`src/rtl/pic10_ctrl_seq.sv`:
```
// PIC10 instruction sequencer: fetches from ROM, drives the ALU operands and
// commits ALU results to W or the RAM file at the end of each 4-clock Q-cycle.
module pic10_ctrl_seq #(
  parameter int unsigned     PC_W      = 9,
  parameter logic [PC_W-1:0] RESET_VEC = '0
) (
  input  logic            clk,
  input  logic            rst,
  input  logic            en,
  output logic [PC_W-1:0] rom_addr,
  input  logic [11:0]     rom_data,
  output logic [11:0]     ir_reg_bus,
  output logic [7:0]      w_reg_bus,
  input  logic [7:0]      ram_data_bus,
  output logic [4:0]      ram_addr,
  input  logic [7:0]      alu_bus,
  output logic [7:0]      ram_wr_data,
  output logic            ram_we,
  output logic [1:0]      q_state,
  output logic            illegal_op
);

  localparam int unsigned IR_W = 12;
  localparam int unsigned W_W  = 8;
  localparam int unsigned F_W  = 5;

  typedef enum logic [1:0] {
    Q1 = 2'd0,
    Q2 = 2'd1,
    Q3 = 2'd2,
    Q4 = 2'd3
  } q_e;

  q_e              q, q_nxt;
  logic [PC_W-1:0] pc, pc_nxt;
  logic [IR_W-1:0] ir, ir_nxt;
  logic [W_W-1:0]  w, w_nxt;

  logic dec_wr_w, dec_wr_ram, dec_skip_clr, dec_skip_set, dec_goto, dec_ill;
  logic test_bit, skip;

  // Instruction decode into writeback destination / PC redirect class
  always_comb begin
    dec_wr_w     = 1'b0;
    dec_wr_ram   = 1'b0;
    dec_skip_clr = 1'b0;
    dec_skip_set = 1'b0;
    dec_goto     = 1'b0;
    dec_ill      = 1'b0;
    unique case (ir[11:10])
      2'b00: begin
        if (ir[9:5] == 5'b00000) begin
          if (ir[4:3] == 2'b00) dec_ill = (ir[2:0] != 3'b000);
          else                  dec_wr_w = 1'b1;
        end else if (ir[9:5] == 5'b00001) begin
          dec_wr_ram = 1'b1;
        end else if (ir[9:5] == 5'b00010) begin
          if (ir[4:0] == 5'b00000) dec_wr_w = 1'b1;
          else                     dec_ill  = 1'b1;
        end else if (ir[9:5] == 5'b00011) begin
          dec_wr_ram = 1'b1;
        end else if (ir[5]) begin
          dec_wr_ram = 1'b1;
        end else begin
          dec_wr_w = 1'b1;
        end
      end
      2'b01: begin
        unique case (ir[9:8])
          2'b00, 2'b01: dec_wr_ram   = 1'b1;
          2'b10:        dec_skip_clr = 1'b1;
          2'b11:        dec_skip_set = 1'b1;
        endcase
      end
      2'b10: begin
        if (ir[9]) dec_goto = 1'b1;
        else       dec_ill  = 1'b1;
      end
      2'b11: dec_wr_w = 1'b1;
    endcase
  end

  assign test_bit = ram_data_bus[ir[7:5]];
  assign skip     = (dec_skip_clr & ~test_bit) | (dec_skip_set & test_bit);

  // Phase sequencing, fetch in Q1, commit in Q4
  always_comb begin
    q_nxt  = q;
    pc_nxt = pc;
    ir_nxt = ir;
    w_nxt  = w;
    unique case (q)
      Q1: begin
        if (en) begin
          ir_nxt = rom_data;
          pc_nxt = pc + PC_W'(1);
          q_nxt  = Q2;
        end
      end
      Q2: q_nxt = Q3;
      Q3: q_nxt = Q4;
      Q4: begin
        q_nxt = Q1;
        if (dec_wr_w) w_nxt = alu_bus;
        if (dec_goto)  pc_nxt = PC_W'(ir[8:0]);
        else if (skip) pc_nxt = pc + PC_W'(1);
      end
    endcase
  end

  always_ff @(posedge clk) begin
    if (rst) begin
      q  <= Q1;
      pc <= RESET_VEC;
      ir <= '0;
      w  <= '0;
    end else begin
      q  <= q_nxt;
      pc <= pc_nxt;
      ir <= ir_nxt;
      w  <= w_nxt;
    end
  end

  // Strobes are decodes of registered state, so they are clean for the whole Q4
  assign ram_we      = (q == Q4) & dec_wr_ram;
  assign illegal_op  = (q == Q4) & dec_ill;
  assign rom_addr    = pc;
  assign ir_reg_bus  = ir;
  assign w_reg_bus   = w;
  assign ram_addr    = ir[F_W-1:0];
  assign ram_wr_data = alu_bus;
  assign q_state     = q;

endmodule

```
`config.mk`:
```
export PLATFORM = ihp-sg13g2
export DESIGN_NAME = pic10_ctrl_seq
export DESIGN_NICKNAME = d
export VERILOG_FILES = /design/src/rtl/pic10_ctrl_seq.sv
export SDC_FILE = /design/constraint.sdc
export NUM_CORES = 1
export LEC_CHECK = 0
export ABC_AREA = 1
export BUFFER_PORTS_ARGS = -buffer_cell sg13g2_buf_2
export CORE_UTILIZATION = 55
export DETAILED_ROUTE_END_ITERATION = 6
export HOLD_SLACK_MARGIN = 0.06
export PLACE_DENSITY = 0.95
export SETUP_SLACK_MARGIN = 0.2
export SYNTH_ARGS = -nofsm -noshare
export SYNTH_HDL_FRONTEND = slang
export SYNTH_SLANG_ARGS = --single-unit
```
`constraint.sdc`:
```
create_clock -name clk -period 1.87 [get_ports clk]
set_input_delay 0.0935 -clock clk [delete_from_list [all_inputs] [get_ports clk]]
set_output_delay 0.0935 -clock clk [all_outputs]
set_load 0.03 [all_outputs]
```
* After elaboration in Yosys (flattened, before gate mapping)
Index checks and enable logic that the tools add are counted.
** Operators by class
- Add/sub/neg operators :: 1
- Order comparisons :: 1
- Eq/ne operators :: 14
- Multiplexer cells :: 36
- Bitwise gates (word level) :: 6
- Reduce and logical (&&, ||, !) cells :: 12
** Operators by type and width (number)
- 9-bit 2-to-1 mux :: 3
- 1-bit 2-to-1 mux :: 26
- 9-bit one-hot mux with 2 select lines :: 1
- 2-bit equality test (second input constant) :: 6
- 5-bit by 2-bit equality test with 1-bit output (second input constant) :: 2
- 5-bit logical NOT :: 2
- 9-bit by 1-bit adder with 9-bit output (second input constant) :: 1
- 2-bit logical NOT :: 4
- 2-bit one-hot mux with 4 select lines :: 1
- 2-bit by 1-bit equality test with 1-bit output (second input constant) :: 3
- 1-bit one-hot mux with 2 select lines :: 3
- 5-bit by 1-bit equality test with 1-bit output (second input constant) :: 1
- 1-bit bitwise AND :: 4
- 3-bit by 4-bit < comparator with 1-bit output (second input constant) :: 1
- 2-bit AND reduction :: 2
- 1-bit binary-select mux with 3-bit select :: 1
- 3-bit inequality test (second input constant) :: 1
- 3-bit AND reduction :: 1
- 3-bit nonzero test :: 1
- 2-bit 2-to-1 mux :: 1
- 2-bit inequality test (second input constant) :: 1
- 2-bit nonzero test :: 1
- 2-bit OR reduction :: 1
- 1-bit NOT :: 1
- 1-bit bitwise OR :: 1
** Storage, ports and cells
- Register bits after elaboration :: 31
- Input port bits :: 31
- Output and inout port bits :: 46
- Word-level logic and storage cells :: 74

* Logic depth before layout (Yosys ltp)
Gate-level depths: netlist of the first run.
- Depth in word-level cells :: 8
- Mapped depth :: 12
- Gate-level depth less buffers :: 12

* Worst setup path before layout of the first run
OpenSTA, ideal clock, no wires.
- Kind :: reg-to-reg
- Start :: reg ir[7] (netlist: ir_reg_bus[7])
- End :: reg pc[1] (netlist: rom_addr[1])
- Library setup time :: 0.118 ns
- Arrival :: 1.088 ns
- Data required time :: 1.752 ns
- Setup slack :: 0.665 ns
- Cell stages (with the launch flop) :: 11
- Path buffers :: 0
- Clock period less this slack :: 1.205 ns
- Cells stage by stage :: dfrbpq_1 nor2_1 nor2b_1 nand2_1 nand3_1 nand2_1 nand2_1 nand3_1 a21oi_2 nand2_1 nor2b_1
** On the way
- Cells in the longest elaborated chain, start to end :: 7
- Elaborated cells on any way between the ends :: 8
- Classes of those cells :: eq/ne: 1; mux: 2; bitwise: 4; reduce/logical: 1
** RTL lines
- from (decl) :: line 36 : logic [IR_W-1:0] ir, ir_nxt;
- from (signal assigned) :: line 120 : ir <= ir_nxt;
- 1-bit binary-select mux with 3-bit select (*) :: line 83 : assign test_bit = ram_data_bus[ir[7:5]];
- 1-bit 2-to-1 mux (not written as such) (*) :: line 83
- 1-bit NOT :: line 84 : assign skip = (dec_skip_clr & ~test_bit) | (dec_skip_set & test_bit);
- 1-bit bitwise AND :: line 84
- 1-bit bitwise OR (*) :: line 84
- 3-bit inequality test (no source line) (*)
- 3-bit AND reduction (no source line) (*)
- to (signal assigned) :: line 119 : pc <= pc_nxt;
- to (decl) :: line 35 : logic [PC_W-1:0] pc, pc_nxt;
Every way passes the cells marked *; elsewhere a longest branch is shown, timed or not. The select of a mux whose other input is x is not followed.
A chain may end at the register's enable or synchronous reset.

* Worst setup path after layout of the first run
- Start :: reg ir[5] (netlist: ir_reg_bus[5])
- End :: reg w[6] (netlist: w_reg_bus[6])
** On the way
- Cells in the longest elaborated chain, start to end :: 7
- Elaborated cells on any way between the ends :: 11
- Classes of those cells :: eq/ne: 3; mux: 6; reduce/logical: 2
** RTL lines
- 5-bit by 2-bit equality test with 1-bit output / 1-bit 2-to-1 mux (equally long branches) :: line 60, 62
- 1-bit 2-to-1 mux :: line 60 : end else if (ir[9:5] == 5'b00011) begin
- 1-bit 2-to-1 mux :: line 57 : end else if (ir[9:5] == 5'b00010) begin
- 1-bit 2-to-1 mux :: line 55 : end else if (ir[9:5] == 5'b00001) begin
- 1-bit 2-to-1 mux (*) :: line 52 : if (ir[9:5] == 5'b00000) begin
- 1-bit one-hot mux with 2 select lines (*) :: line 50 : unique case (ir[11:10])
- 2-bit AND reduction (no source line) (*)
- to (signal assigned) :: line 121 : w <= w_nxt;
- to (decl) :: line 37 : logic [W_W-1:0] w, w_nxt;
Every way passes the cells marked *; elsewhere a longest branch is shown, timed or not.

==> reports/summary.md, run 1 <==
The flow ran to the end, and the final reports show no timing, DRC or antenna violations. For the number of standard cells in the final layout excluding fillers, the log shows 358. For the final design instance area without fill, the log shows 0.004324 mm2. The number of max-fanout violations in the final report is 0, and the effective utilization at floorplan is 57.53%. Ranked by total cell area, the synthesized netlist is headed by sg13g2_dfrbpq_1, sg13g2_a21oi_1, sg13g2_nand2_1, sg13g2_o21ai_1, sg13g2_inv_1. The number of antenna violations at the first check in global routing is 0, and the share of the synthesized area in the top cell type is 44.90%. The critical path is of the register to register type. The share of final-layout standard cells stronger than drive strength 1 is 28.77%. After technology mapping, the gate count stands at 251.

Summing the areas of all and, or, nand and nor instances in the mapped netlist gives 23.50% of the synthesized area. The average instance in the mapped netlist occupies 13.47 um2. The tools report the endpoint of the worst register-to-register path as w_reg_bus[6]. Along the worst path, the maximum fanout reaches 8.

The repair_antennas step left the layout with diodes totalling 0. Summing over every cut layer, the via total after detailed routing is 1861. The half-perimeter wire length of the detailed placement result came out at 6108 um. Gates resized during post-CTS repair numbered 0. The logs give 1.96 ns for the critical path required time and 0.005879 mm2 for the core area.

The pre-antenna-repair detailed-routing pass consisted of 4 iterations. The worst hold path passes through 3 cells. TritonCTS built the clock tree. In this run the remaining antenna-violating nets after routing total 0.

Counting the fill cells in the layout gives 282. The number of buffers inserted for hold repair after clock tree synthesis was 1; the global routing usage on Metal2 was 22.14%. Metal2 is the most crowded layer. The share of cell area taken by muxes after synthesis works out to 0%. Data on the critical path arrives at its endpoint at 1.57 ns. The buffer count from post-CTS setup fixing was 0.

The first global-routing pass estimated 11380 um of wire. The number of vias per cell was 5.198. The number of buffers inserted by port buffering is 76, and the leakage power figure is 123.3 nW. The cell type contributing the most total cell area after synthesis was sg13g2_dfrbpq_1. The final-layout setup total negative slack came out at 0 ns. The commonest cells after synthesis are sg13g2_nand2_1, sg13g2_a21oi_1, sg13g2_dfrbpq_1, sg13g2_inv_1, sg13g2_o21ai_1. For the final count of pins violating max slew, the log shows 0.

The tightest min-delay check is of the input pin to register type. On the final layout, the worst clock skew is 0.004328 ns. The startpoint of the tightest hold check path is rom_data[1].

The count of pins on the block boundary is 77, and the remaining global-route overflow is 0. Clock-pin slew was measured on the worst setup and hold paths at 0.04 ns. The longest clock path from root to sink contains 2 buffers. The die covers 0.01286 mm2. The sequential cells in the finished layout cover a total of 0.001519 mm2.

The register bit total from synthesis came out at 31. For this floorplan the total number of well-tap instances is 0. Counting cells, the worst reg-to-reg path comes to 10. The number of warning messages in the yosys log came out at 1.

Relative to the synthesized area, the layout overhead comes to 27.84%. The path with the worst hold slack has its endpoint at ir_reg_bus[1]. The run gives 347 as the number of placed instances with taps included. In this run the cell area of the synthesized design comes to 0.003382 mm2.

After the first detailed-routing iteration, the DRC count stood at 111. After detailed routing, the number of remaining DRC violations is 0. The number of buffers inserted during clock tree synthesis was 9; the area used by multi-input combinational logic was 0.001413 mm2. From bottom edge to top edge, the die measures 113.4 um.

The mean routed wirelength per cell is 20.58 um. Count of final hold-check violations: 0. The Metal3 global-route usage is 11.95%. Prior to clock tree synthesis, the placed netlist has a worst setup slack of 0.4247 ns. Headroom to the max-slew limit came out at 86.60%. The tools report the endpoint class of the critical path as a register. The worst path needs 1.478 ns of the cycle, external delays included. The synthesized netlist devotes 16.15% of its cell area to compound gates.

The global-route usage over all layers came out at 8.215%. Row count: 20. For the part of the Yosys area used for sequential elements, the log shows 44.90%.

The upper clock frequency limit was 0.6766 GHz. The number of global-route vias before repair is 1904. The tools report the number of library cell types mapped by synthesis as 27. Hold is met by 0.08524 ns. For this design, the sink count on the clock tree is 31. The most used flip-flop cell after synthesis is sg13g2_dfrbpq_1.

The tools report the clock tree root buffer cell as sg13g2_buf_4. Setup slack closes at 0.3919 ns. Setup repair after global routing left no endpoint under its margin. Summing all placed instances gives a cell area of 0.004171 mm2. The parity-gate share of the synthesized area counting xor and xnor cells is 2.146%, and the total power after layout is 1.653 mW. The H-tree was split into 3 levels. The most instantiated library cell after synthesis was sg13g2_nand2_1. At the end of routability-driven placement, the weighted congestion stood at 0.5629.

The run gives 390 as the number of nets in the finished design. After synthesis, the largest family of logic cells by area is simple AND/OR/NAND/NOR gates. Across all register-to-register paths, the minimum setup slack is 0.39 ns. Kind of launch point of the worst setup path: a register.

The worst supply voltage drop on vdd came out at 0.007445 V. The post-route clock period utilization was 79.04%; the power density normalized to cell area was 382.4 mW/mm2. After detailed routing, the total wire length is 7366 um. The number of max-cap violations was 0.

The origin of the critical flop-to-flop path was ir_reg_bus[5]. The die is 113.4 um wide. The pin slew with the least headroom to its limit is 0.3361 ns. For this run, global-route usage on Metal4 was measured as 0%. For the worst-skew pair, the clock arrives at the later sink with an insertion delay of 0.22 ns.

Setup violations remaining at the end of the flow were counted as 0. Entering global routing, the biggest net connects 9 pins. Once layout is complete, the utilization of the core stands at 73.55%.
==> sequential cells by signal, indices dropped and copies added (netlist names) <==
signal	flops
ir_reg_bus	12
w_reg_bus	8
rom_addr	9
q_state	2
==> cells in the final DEF, fill, tap and decap left out, types with 9 or more instances in the layout <==
| cell | count |
|---|---|
| sg13g2_nor2_1 | 21 |
| sg13g2_nand2_1 | 36 |
| sg13g2_buf_1 | 11 |
| sg13g2_buf_4 | 9 |
| sg13g2_tiehi | 31 |
| sg13g2_buf_2 | 76 |
| sg13g2_o21ai_1 | 25 |
| sg13g2_dfrbpq_1 | 31 |
| sg13g2_nand3_1 | 11 |
| sg13g2_a21oi_1 | 31 |
| sg13g2_inv_1 | 32 |
==> routing by layer <==
layer	up-vias	wire length [um]
Metal4	0	313
Metal5	-	0
Metal2	793	4173
Metal3	70	2879
Metal1	998	-
==> power by group <==
part | internal [mW] | switching (mW) | total (mW)
sequential | 0.965 | 0.0396 | 1.00
combinational | 0.123 | 0.202 | 0.325
clock | 0.177 | 0.147 | 0.324
==> cells by family after synthesis <==
| logic type | Yosys count |
|---|---|
| buf+inv | 59 |
| compound gates | 59 |
| other cells | 1 |
| flops | 31 |
| simple gates | 96 |
| xor+xnor | 5 |
==> critical path: stages (launching register included) <==
cell and delay [ns]:
sg13g2_dfrbpq_1 0.24, sg13g2_inv_2 0.08, sg13g2_nand4_1 0.13, sg13g2_inv_1 0.05, sg13g2_nand2_1 0.06, sg13g2_inv_2 0.04
sg13g2_nor3_1 0.03, sg13g2_o21ai_1 0.30, sg13g2_buf_1 0.24, sg13g2_o21ai_1 0.10, sg13g2_a21oi_1 0.07
==> area by class of cell <==
cell class / count / share of cell area, %
clock inverter: 1 / 0.1259
clock buffer: 9 / 3.021
inverter: 38 / 5.665
sequential: 31 / 35.12
timing repair buffer: 88 / 18.17
multi-input combinational: 160 / 32.69
tie: 31 / 5.204
==> worst max path at each step <==
stage                        startpoint  slack [ns]            to
final                     ir_reg_bus[5]        0.39  w_reg_bus[6]
after global routing      ir_reg_bus[5]        0.23  w_reg_bus[6]
after CTS                 ir_reg_bus[5]        0.39  w_reg_bus[6]
after detailed placement  ir_reg_bus[5]        0.42  w_reg_bus[6]
after global placement    ir_reg_bus[7]        0.52  w_reg_bus[6]
after floorplan           ir_reg_bus[7]        0.66   rom_addr[1]
Note: power is estimated with default switching activity, not from simulation.
==> inputs of run 2 (changes only) <==
--- a/config.mk
+++ b/config.mk
@@ -7,10 +7,10 @@
 export LEC_CHECK = 0
 export ABC_AREA = 1
 export BUFFER_PORTS_ARGS = -buffer_cell sg13g2_buf_2
-export CORE_UTILIZATION = 55
+export CORE_UTILIZATION = 51
 export DETAILED_ROUTE_END_ITERATION = 6
 export HOLD_SLACK_MARGIN = 0.06
-export PLACE_DENSITY = 0.95
+export PLACE_DENSITY = 0.9
 export SETUP_SLACK_MARGIN = 0.2
 export SYNTH_ARGS = -nofsm -noshare
 export SYNTH_HDL_FRONTEND = slang
==> constraint.sdc (replaced) <==
create_clock -name clk -period 1.47 [get_ports clk]
set_input_delay 0.0735 -clock clk [delete_from_list [all_inputs] [get_ports clk]]
set_output_delay 0.0735 -clock clk [all_outputs]
set_load 0.03 [all_outputs]
==> run 2 against run 1 <==
Compared with the run above:
- flip-flop and latch count is the same
- die area grew 5.4%
- clock power grew 30%
- design area grew 8.3%
- global-route usage shrank 0.47 points
- sequential power grew 29%
- non-clock buffer count grew 26
- largest cell class unchanged
- clock-buffer cell count is the same
- total power grew 31%
==> reports/summary.md, run 2 (synthesis gave the netlist of run 1 again) <==
The leakage power figure came out at 141.2 nW (+15%). The library cell used most frequently in the layout, excluding fill and tap cells, is sg13g2_buf_2. The number of nets in the finished design was 416 (+6.7%); the final-layout setup total negative slack was 0 ns (unchanged). The clock sink count was 31 (unchanged); the number of vias after detailed routing was 1919 (+3.1%). The CTS clock-pin slew for the worst setup and hold paths is 0.04 ns (about the same). The number of antenna violations at the first check in global routing is 0 (unchanged), and the pin slew with the least headroom to its limit is 0.1859 ns (-0.1502 ns). The post-route clock period utilization is 85.12% (+6.1 points).

The number of buffers inserted by port buffering was 76 (unchanged); the final count of pins violating max slew was 0 (unchanged). The maximum fanout along the worst path was 7 (-1). The number of buffers inserted during clock tree synthesis is 9 (unchanged). The power density normalized to cell area is 461.6 mW/mm2 (+21%).

The upper clock frequency limit was 0.7992 GHz (+18%); the worst supply voltage drop on vdd was 0.005893 V (-21%). Leaving out fill and tap cells, the most frequent cells in the layout are sg13g2_buf_2, sg13g2_nand2_1, sg13g2_inv_1. The core area is 0.006439 mm2 (+9.5%), and the final design instance area without fill is 0.004681 mm2 (+8.3%).

Remaining global-route overflow: 0 (unchanged). The tools report the clock tree root buffer cell as sg13g2_buf_4. The remaining antenna violation count after routing was 0 (unchanged). The number of remaining DRC errors is 0 (unchanged).

The mean routed wirelength per cell was 19.89 um (-3.3%); the maximum root-to-sink buffer count was 2 (unchanged). The share of final-layout standard cells stronger than drive strength 1 works out to 31.77% (+3.0 points). Latest clock arrival within the worst-skew pair: 0.22 ns (about the same). The count of pins on the block boundary came out at 77 (unchanged). The run finished with clean final reports. Worst-case clock skew: 0.007347 ns (+0.003018 ns). Depth of the most critical reg-to-reg path: 11 (+1). The number of H-tree levels came out at 3 (unchanged). The effective utilization at floorplan came out at 52.52% (-5.0 points). The run gives 309 (+9.6%) as the count of filler cells inserted in the layout. The number of failing setup endpoints in the final timing report was 0 (unchanged). The cell depth of the worst hold path is 3 (unchanged). Normalized max-slew margin: 92.59% (+6.0 points). TritonCTS built the clock tree. Setup repair after global routing could not meet its margin everywhere. The largest net degree at the start of global routing is 9 (unchanged). The total wire length was 7639 um (+3.7%); the number of vias per cell was 4.997 (-3.9%). The global-route usage over all layers is 7.747% (-0.47 points), and the detailed-routing iteration count for the pre-antenna-repair pass is 4 (unchanged).

The tools report the number of max-cap violations as 0 (unchanged). The flip-flop count of the largest register, all copies and words added works out to 12 (unchanged). Critical path class: register to register. For the critical path required time, the log shows 1.57 ns (-0.39 ns). The run gives 21 (+5.0%) as the row count. Endpoint class of the critical path: a register.

The class of the worst hold path was input pin to register. The tools report the number of diodes as 0 (unchanged). Count of final hold-check violations: 0 (unchanged). The signal arrival time at the worst endpoint is 1.35 ns (-0.22 ns), and the final critical-path required period is 1.251 ns (-0.2268 ns). The height of the chip is 116.4 um (+2.7%), and the placer's final routability congestion estimate is 0.5301 (-5.8%).

The tools report the first-pass GRT wire length as 11670 um (+2.5%). The half-perimeter wire length of the detailed placement result came out at 5943 um (-2.7%). The tools report the number of violations reported at the end of detailed-routing iteration 0 as 137 (+23%). The horizontal extent of the die came out at 116.4 um (+2.7%). The logs give 72.70% (-0.85 points) for the core occupancy in the finished layout and 0.004179 mm2 (+0.17%) for the instance area at placement. The die area was 0.01356 mm2 (+5.4%); the layout-stage area growth over the synthesis result was 38.41%. The number of global-route vias before repair is 1867 (-1.9%), and the number of max-fanout violations in the final report is 0 (unchanged). The worst setup path is launched from a register. For the number of well taps, the log shows 0 (unchanged).
[run 2: cell count changes in the layout (fill, tap and decap cells not counted), sizes merged]
cell / change
buf: +14
dlygate4sd3: +12
[run 2: final timing paths]
path | startpoint | slack [ns] | endpoint
min | rom_data[5] | 0.07 | ir_reg_bus[5]
max | ir_reg_bus[7] | 0.22 | rom_addr[1]
min reg2reg | w_reg_bus[4] | 0.29 | w_reg_bus[4]
max reg2reg | ir_reg_bus[7] | 0.22 | rom_addr[1]
[run 2: final cells by class]
cell class	count	area, um2	area share, %
clock buffer	9	130.6	2.791
clock inverter	1	5.443	0.1163
inverter	38	248.6	5.310
multi-input combinational	160	1442	30.81
sequential	31	1533	32.75
tie	31	225.0	4.806
timing repair buffer	114	1096	23.41
[run 2: routing by layer]
| metal | track usage (%) | routed length [um] | share of wire [%] | vias to the layer above |
|---|---|---|---|---|
| Metal1 | - | - | - | 1048 |
| Metal2 | 21.71 | 4543 | 59 | 822 |
| Metal4 | 0.3858 | 243 | 3.2 | 2 |
| Metal3 | 10.48 | 2840 | 37 | 47 |
| Metal5 | 0 | 11 | 0.14 | - |
[run 2: worst max-delay path: stages, from the launching register on]
cell and delay (ns):
sg13g2_dfrbpq_2 0.26, sg13g2_nor2_2 0.05, sg13g2_nor2b_1 0.07, sg13g2_nand2_1 0.07, sg13g2_nand3_1 0.06, sg13g2_nand2_1 0.06
sg13g2_nand2_1 0.04, sg13g2_nand3_1 0.14, sg13g2_a21oi_2 0.15, sg13g2_buf_2 0.12, sg13g2_nand2_2 0.04, sg13g2_nor2b_1 0.07
[run 2: where the power goes]
part	switching, mW	internal, mW
clock	0.194	0.225
sequential	0.0512	1.23
combinational	0.270	0.186
[run 2: stage by stage]
| step | worst slack (ns) | cells | hold WS, ns | power, mW |
|---|---|---|---|---|
| 6_report | 0.2187 | 384 | 0.07003 | 2.161 |
| 5_1_grt | 0.09878 | 384 | 0.06109 | 2.253 |
| 4_1_cts | 0.1854 | 370 | 0.06195 | 2.143 |
| 3_5_place_dp | 0.1266 | 348 | 0.2090 | 1.700 |
| 3_3_place_gp | 0.2355 | 348 | 0.2114 | 1.688 |
| 2_1_floorplan | 0.2647 | 281 | 0.1316 | 1.561 |
[run 2: repair_timing]
action	CTS	global route
pin swaps	0	13
setup buffers	0	13
endpoints found under the hold margin	12	1
hold buffers	12	1
setup endpoints to repair	12	18
gates resized for setup	2	18
==> inputs of run 3 (changes only) <==
--- a/config.mk
+++ b/config.mk
@@ -5,12 +5,13 @@
 export SDC_FILE = /design/constraint.sdc
 export NUM_CORES = 1
 export LEC_CHECK = 0
-export ABC_AREA = 1
+export ABC_AREA = 0
 export BUFFER_PORTS_ARGS = -buffer_cell sg13g2_buf_2
-export CORE_UTILIZATION = 51
+export CORE_UTILIZATION = 54
+export CTS_CLUSTER_DIAMETER = 200
 export DETAILED_ROUTE_END_ITERATION = 6
 export HOLD_SLACK_MARGIN = 0.06
-export PLACE_DENSITY = 0.9
+export PLACE_DENSITY = 0.95
 export SETUP_SLACK_MARGIN = 0.2
 export SYNTH_ARGS = -nofsm -noshare
 export SYNTH_HDL_FRONTEND = slang
==> constraint.sdc (replaced) <==
create_clock -name clk -period 1.6 [get_ports clk]
set_input_delay 0.08 -clock clk [delete_from_list [all_inputs] [get_ports clk]]
set_output_delay 0.08 -clock clk [all_outputs]
set_load 0.03 [all_outputs]
==> run 3 against run 2 <==
Compared with the run above:
- utilization grew 4.6 points
- global-route usage grew 1.2 points
- first-iteration DRC count rose by 23%
- synthesized area is 3.3% lower
- sequential power decreased by 13%
- highest routed layer is now Metal4
- largest cell class is now multi-input combinational cells
- clock-buffer cell count grew 6
- total power decreased by 14%
- hold slack improved by 0.058 ns
- die area down 6.1%
- clock skew decreased by 0.0045 ns
- critical path depth fell by 4
==> reports/summary.md, run 3 <==
The number of vias after detailed routing is 1826 (-4.8%). The run gives 1.69 ns (+0.12 ns) as the critical path required time. The tools report the remaining antenna violation count after routing as 0 (unchanged). The run gives 0.004053 mm2 (-3.0%) as the instance area at placement.

The tools report the source of the critical timing path as ir_reg_bus[7]. The number of violations reported at the end of detailed-routing iteration 0 is 168 (+23%). The maximum fanout along the worst path is 6 (-1).

The logs give 3 (unchanged) for the number of H-tree levels and 364 (-13%) for the number of nets in the finished design. In this run the worst hold path is classified as input pin to register. The part of the Yosys area used for sequential elements came out at 46.42% (+1.5 points). sg13g2_dfrbpq_1 takes more of the synthesized area than any other cell.

The total wire length is 7926 um (+3.8%). The number of buffers inserted by port buffering was 76 (unchanged). The signal on the critical path passes through mux2_1 -> mux4_1 -> mux2_1 -> nor3_2 -> buf_2 -> o21ai_1 -> a21oi_2. Count of pins on the block boundary: 77 (unchanged). The kind of launch point of the worst setup path was a register. The signal arrival time at the worst endpoint was 1.45 ns (+0.10 ns); the gate count after technology mapping was 209 (-17%). Power density normalized to cell area: 409.9 mW/mm2 (-11%).

The run gives 0.002703 V (-54%) as the worst supply voltage drop on vdd. The share of final-layout standard cells stronger than drive strength 1 came out at 28.70% (-3.1 points). The share of the synthesized area in the top cell type is 46.42% (+1.5 points). Counting stages on the worst path, the most repeated cell is sg13g2_mux2_1.

The tools report the core occupancy in the finished layout as 77.30% (+4.6 points). The worst path buffer plus inverter count works out to 1 (unchanged). The final design instance area without fill is 0.004516 mm2 (-3.5%). Setup repair after global routing could not meet its margin everywhere. Relative to the synthesized area, the layout overhead comes to 38.05%.

The delay of the slowest cell on the worst path is 0.22 ns (-0.04 ns). The leakage power figure was 112.9 nW (-20%); the number of library cell types mapped by synthesis was 28 (+3.7%). The pin slew with the least headroom to its limit was 0.1912 ns (+0.005244 ns); the maximum root-to-sink buffer count was 2 (unchanged). Half-perimeter wire length of the detailed placement result: 5814 um (-2.2%). The clock sink count came out at 31 (unchanged). The critical path's slowest cell was sg13g2_dfrbpq_2. The netlist area before placement is 0.003271 mm2 (-3.3%), and the number of vias per cell is 5.402 (+8.1%). The commonest cells after synthesis are sg13g2_nand2_1, sg13g2_dfrbpq_1, sg13g2_a21oi_1.

The kind of cell adding the most delay to the critical path is multiplexers. The first-pass GRT wire length is 12250 um (+4.9%). The worst setup path is of the register to register kind. Leaving out fill and tap cells, the most frequent cell in the layout is sg13g2_buf_2. The prevailing post-synth register cell is sg13g2_dfrbpq_1. The height of the chip came out at 112.8 um (-3.1%). The flip-flop count of the largest register, all copies and words added works out to 12 (unchanged).

Clock tree root buffer cell: sg13g2_buf_4. Hold slack: 0.1281 ns (+0.05805 ns). The logs give 0 ns (unchanged) for the final-layout setup total negative slack and 0 (unchanged) for the final count of pins violating max slew. The register bit total from synthesis works out to 31 (unchanged).

The core area is 0.005842 mm2 (-9.3%), and the number of buffers inserted during clock tree synthesis is 9 (unchanged). The post-route clock period utilization is 84.82% (-0.30 points), and the final critical-path required period is 1.357 ns (+0.1059 ns). The flow ran to the end, and the final reports show no timing, DRC or antenna violations.

The tools report the number of antenna violations at the first check in global routing as 0 (unchanged). After synthesis, the cell types taking the most area are sg13g2_dfrbpq_1, sg13g2_nand2_1, sg13g2_mux2_1, sg13g2_a21oi_1, sg13g2_buf_1. The tools report the startpoint of the tightest hold check path as alu_bus[7]. The number of remaining DRC errors is 0 (unchanged), and the remaining global-route overflow is 0 (unchanged). The number of max-fanout violations in the final report is 0 (unchanged), and the placer's final routability congestion estimate is 0.4949 (-6.6%). The count of filler cells inserted in the layout is 265 (-14%). The horizontal extent of the die came out at 112.8 um (-3.1%).

For the normalized max-slew margin, the log shows 92.38% (-0.21 points). Average instance area after synthesis: 15.65 um2 (+16%). TritonCTS built the clock tree. The tools report the upper clock frequency limit as 0.7368 GHz (-7.8%).

The origin of the critical flop-to-flop path was ir_reg_bus[7]. The run gives 0.2429 ns (+0.02413 ns) as the least setup slack across all paths after layout. The global-route usage over all layers was 8.928% (+1.2 points); the row count was 20 (-4.8%). The number of diodes was 0 (unchanged); the effective utilization at floorplan was 55.99% (+3.5 points). The die area was 0.01273 mm2 (-6.1%). The number of warning messages in the yosys log was 1 (unchanged); the CTS clock-pin slew for the worst setup and hold paths was 0.04 ns (about the same).

STA classifies the critical path endpoint as a register. The detailed-routing iteration count for the pre-antenna-repair pass was 4 (unchanged). The run gives 0 (unchanged) as the number of max-cap violations. The count of final hold-check violations is 0 (unchanged), and the worst-case clock skew is 0.002825 ns (-0.004522 ns).

The minimum setup slack after placement came out at 0.2112 ns (+0.08454 ns). For the number of failing setup endpoints in the final timing report, the log shows 0 (unchanged). For the largest net degree at the start of global routing, the log shows 9 (unchanged).

The most instantiated library cell after synthesis was sg13g2_nand2_1. The latest clock arrival within the worst-skew pair came out at 0.22 ns (about the same). The number of global-route vias before repair is 1799 (-3.6%).

The library cells used most frequently in the layout, excluding fill and tap cells, are sg13g2_buf_2, sg13g2_nand2_1, sg13g2_tiehi. The number of well taps is 0 (unchanged). The mean routed wirelength per cell works out to 23.45 um (+18%).
[run 3: changes by cell type after synthesis, moves of 5 or more]
cell and change:
sg13g2_buf_1 +5, sg13g2_mux2_1 +14, sg13g2_nand3_1 -6, sg13g2_nor2_1 -12, sg13g2_a21oi_1 -7, sg13g2_o21ai_1 -11
sg13g2_nand2_2 -6, sg13g2_inv_1 -29, sg13g2_and2_1 +5
[run 3: cell type report]
| type | instances | area, um2 | area share, % |
|---|---|---|---|
| tie | 31 | 225.0 | 4.982 |
| clock inverter | 1 | 5.443 | 0.1205 |
| clock buffer | 15 | 174.2 | 3.857 |
| sequential | 31 | 1520 | 33.67 |
| multi-input combinational | 151 | 1531 | 33.91 |
| inverter | 2 | 10.89 | 0.2411 |
| timing repair buffer | 107 | 1049 | 23.22 |
[run 3: final timing paths]
kind	end	slack, ns	depth (start not counted)
worst min-delay path	w_reg_bus[7]	0.13	3
worst min register to register	rom_addr[3]	0.34	2
worst max register to register	rom_addr[7]	0.24	7
worst max-delay path	rom_addr[7]	0.24	7
[run 3: timing repair]
| action | CTS | global route |
|---|---|---|
| hold endpoints to repair | 13 | 0 |
| setup buffers | 0 | 5 |
| pin swaps | 0 | 8 |
| hold buffers | 14 | 0 |
| gates resized for setup | 0 | 4 |
| setup endpoints to repair | 1 | 17 |
[run 3: stage by stage]
step | cells | power (mW)
final | 338 | 1.851
after global routing | 338 | 1.932
after CTS | 333 | 1.846
after detailed placement | 303 | 1.381
after global placement | 303 | 1.373
after floorplan | 239 | 1.301
[run 3: report_power, final]
group          switching [mW]  internal (mW)  total, mW
Sequential             0.0322           1.09       1.12
Clock                   0.193          0.249      0.443
Combinational           0.158          0.128      0.285
Total                   0.383           1.47       1.85
[run 3: worst reg2reg max path: stages (launching register included)]
cell and delay (ns):
sg13g2_dfrbpq_2 0.22, sg13g2_mux2_1 0.18, sg13g2_mux4_1 0.20, sg13g2_mux2_1 0.15, sg13g2_nor3_2 0.17, sg13g2_buf_2 0.15, sg13g2_o21ai_1 0.09, sg13g2_a21oi_2 0.08
[run 3: layer usage]
layer	global-route usage (%)	routed length, um
Metal2	26.09	4663
Metal5	0	0
Metal4	0	407
Metal3	11.51	2855
[run 3: kinds of logic (layout without fill, tap and decap cells)]
logic type	after synthesis	in the layout	synth area share [%]
buf+inv	26	125	6.878
mux	15	15	8.930
compound gates	45	45	13.37
flops	31	31	46.42
other cells	1	31	0.2219
xor+xnor	1	1	0.4437
simple gates	90	90	23.74
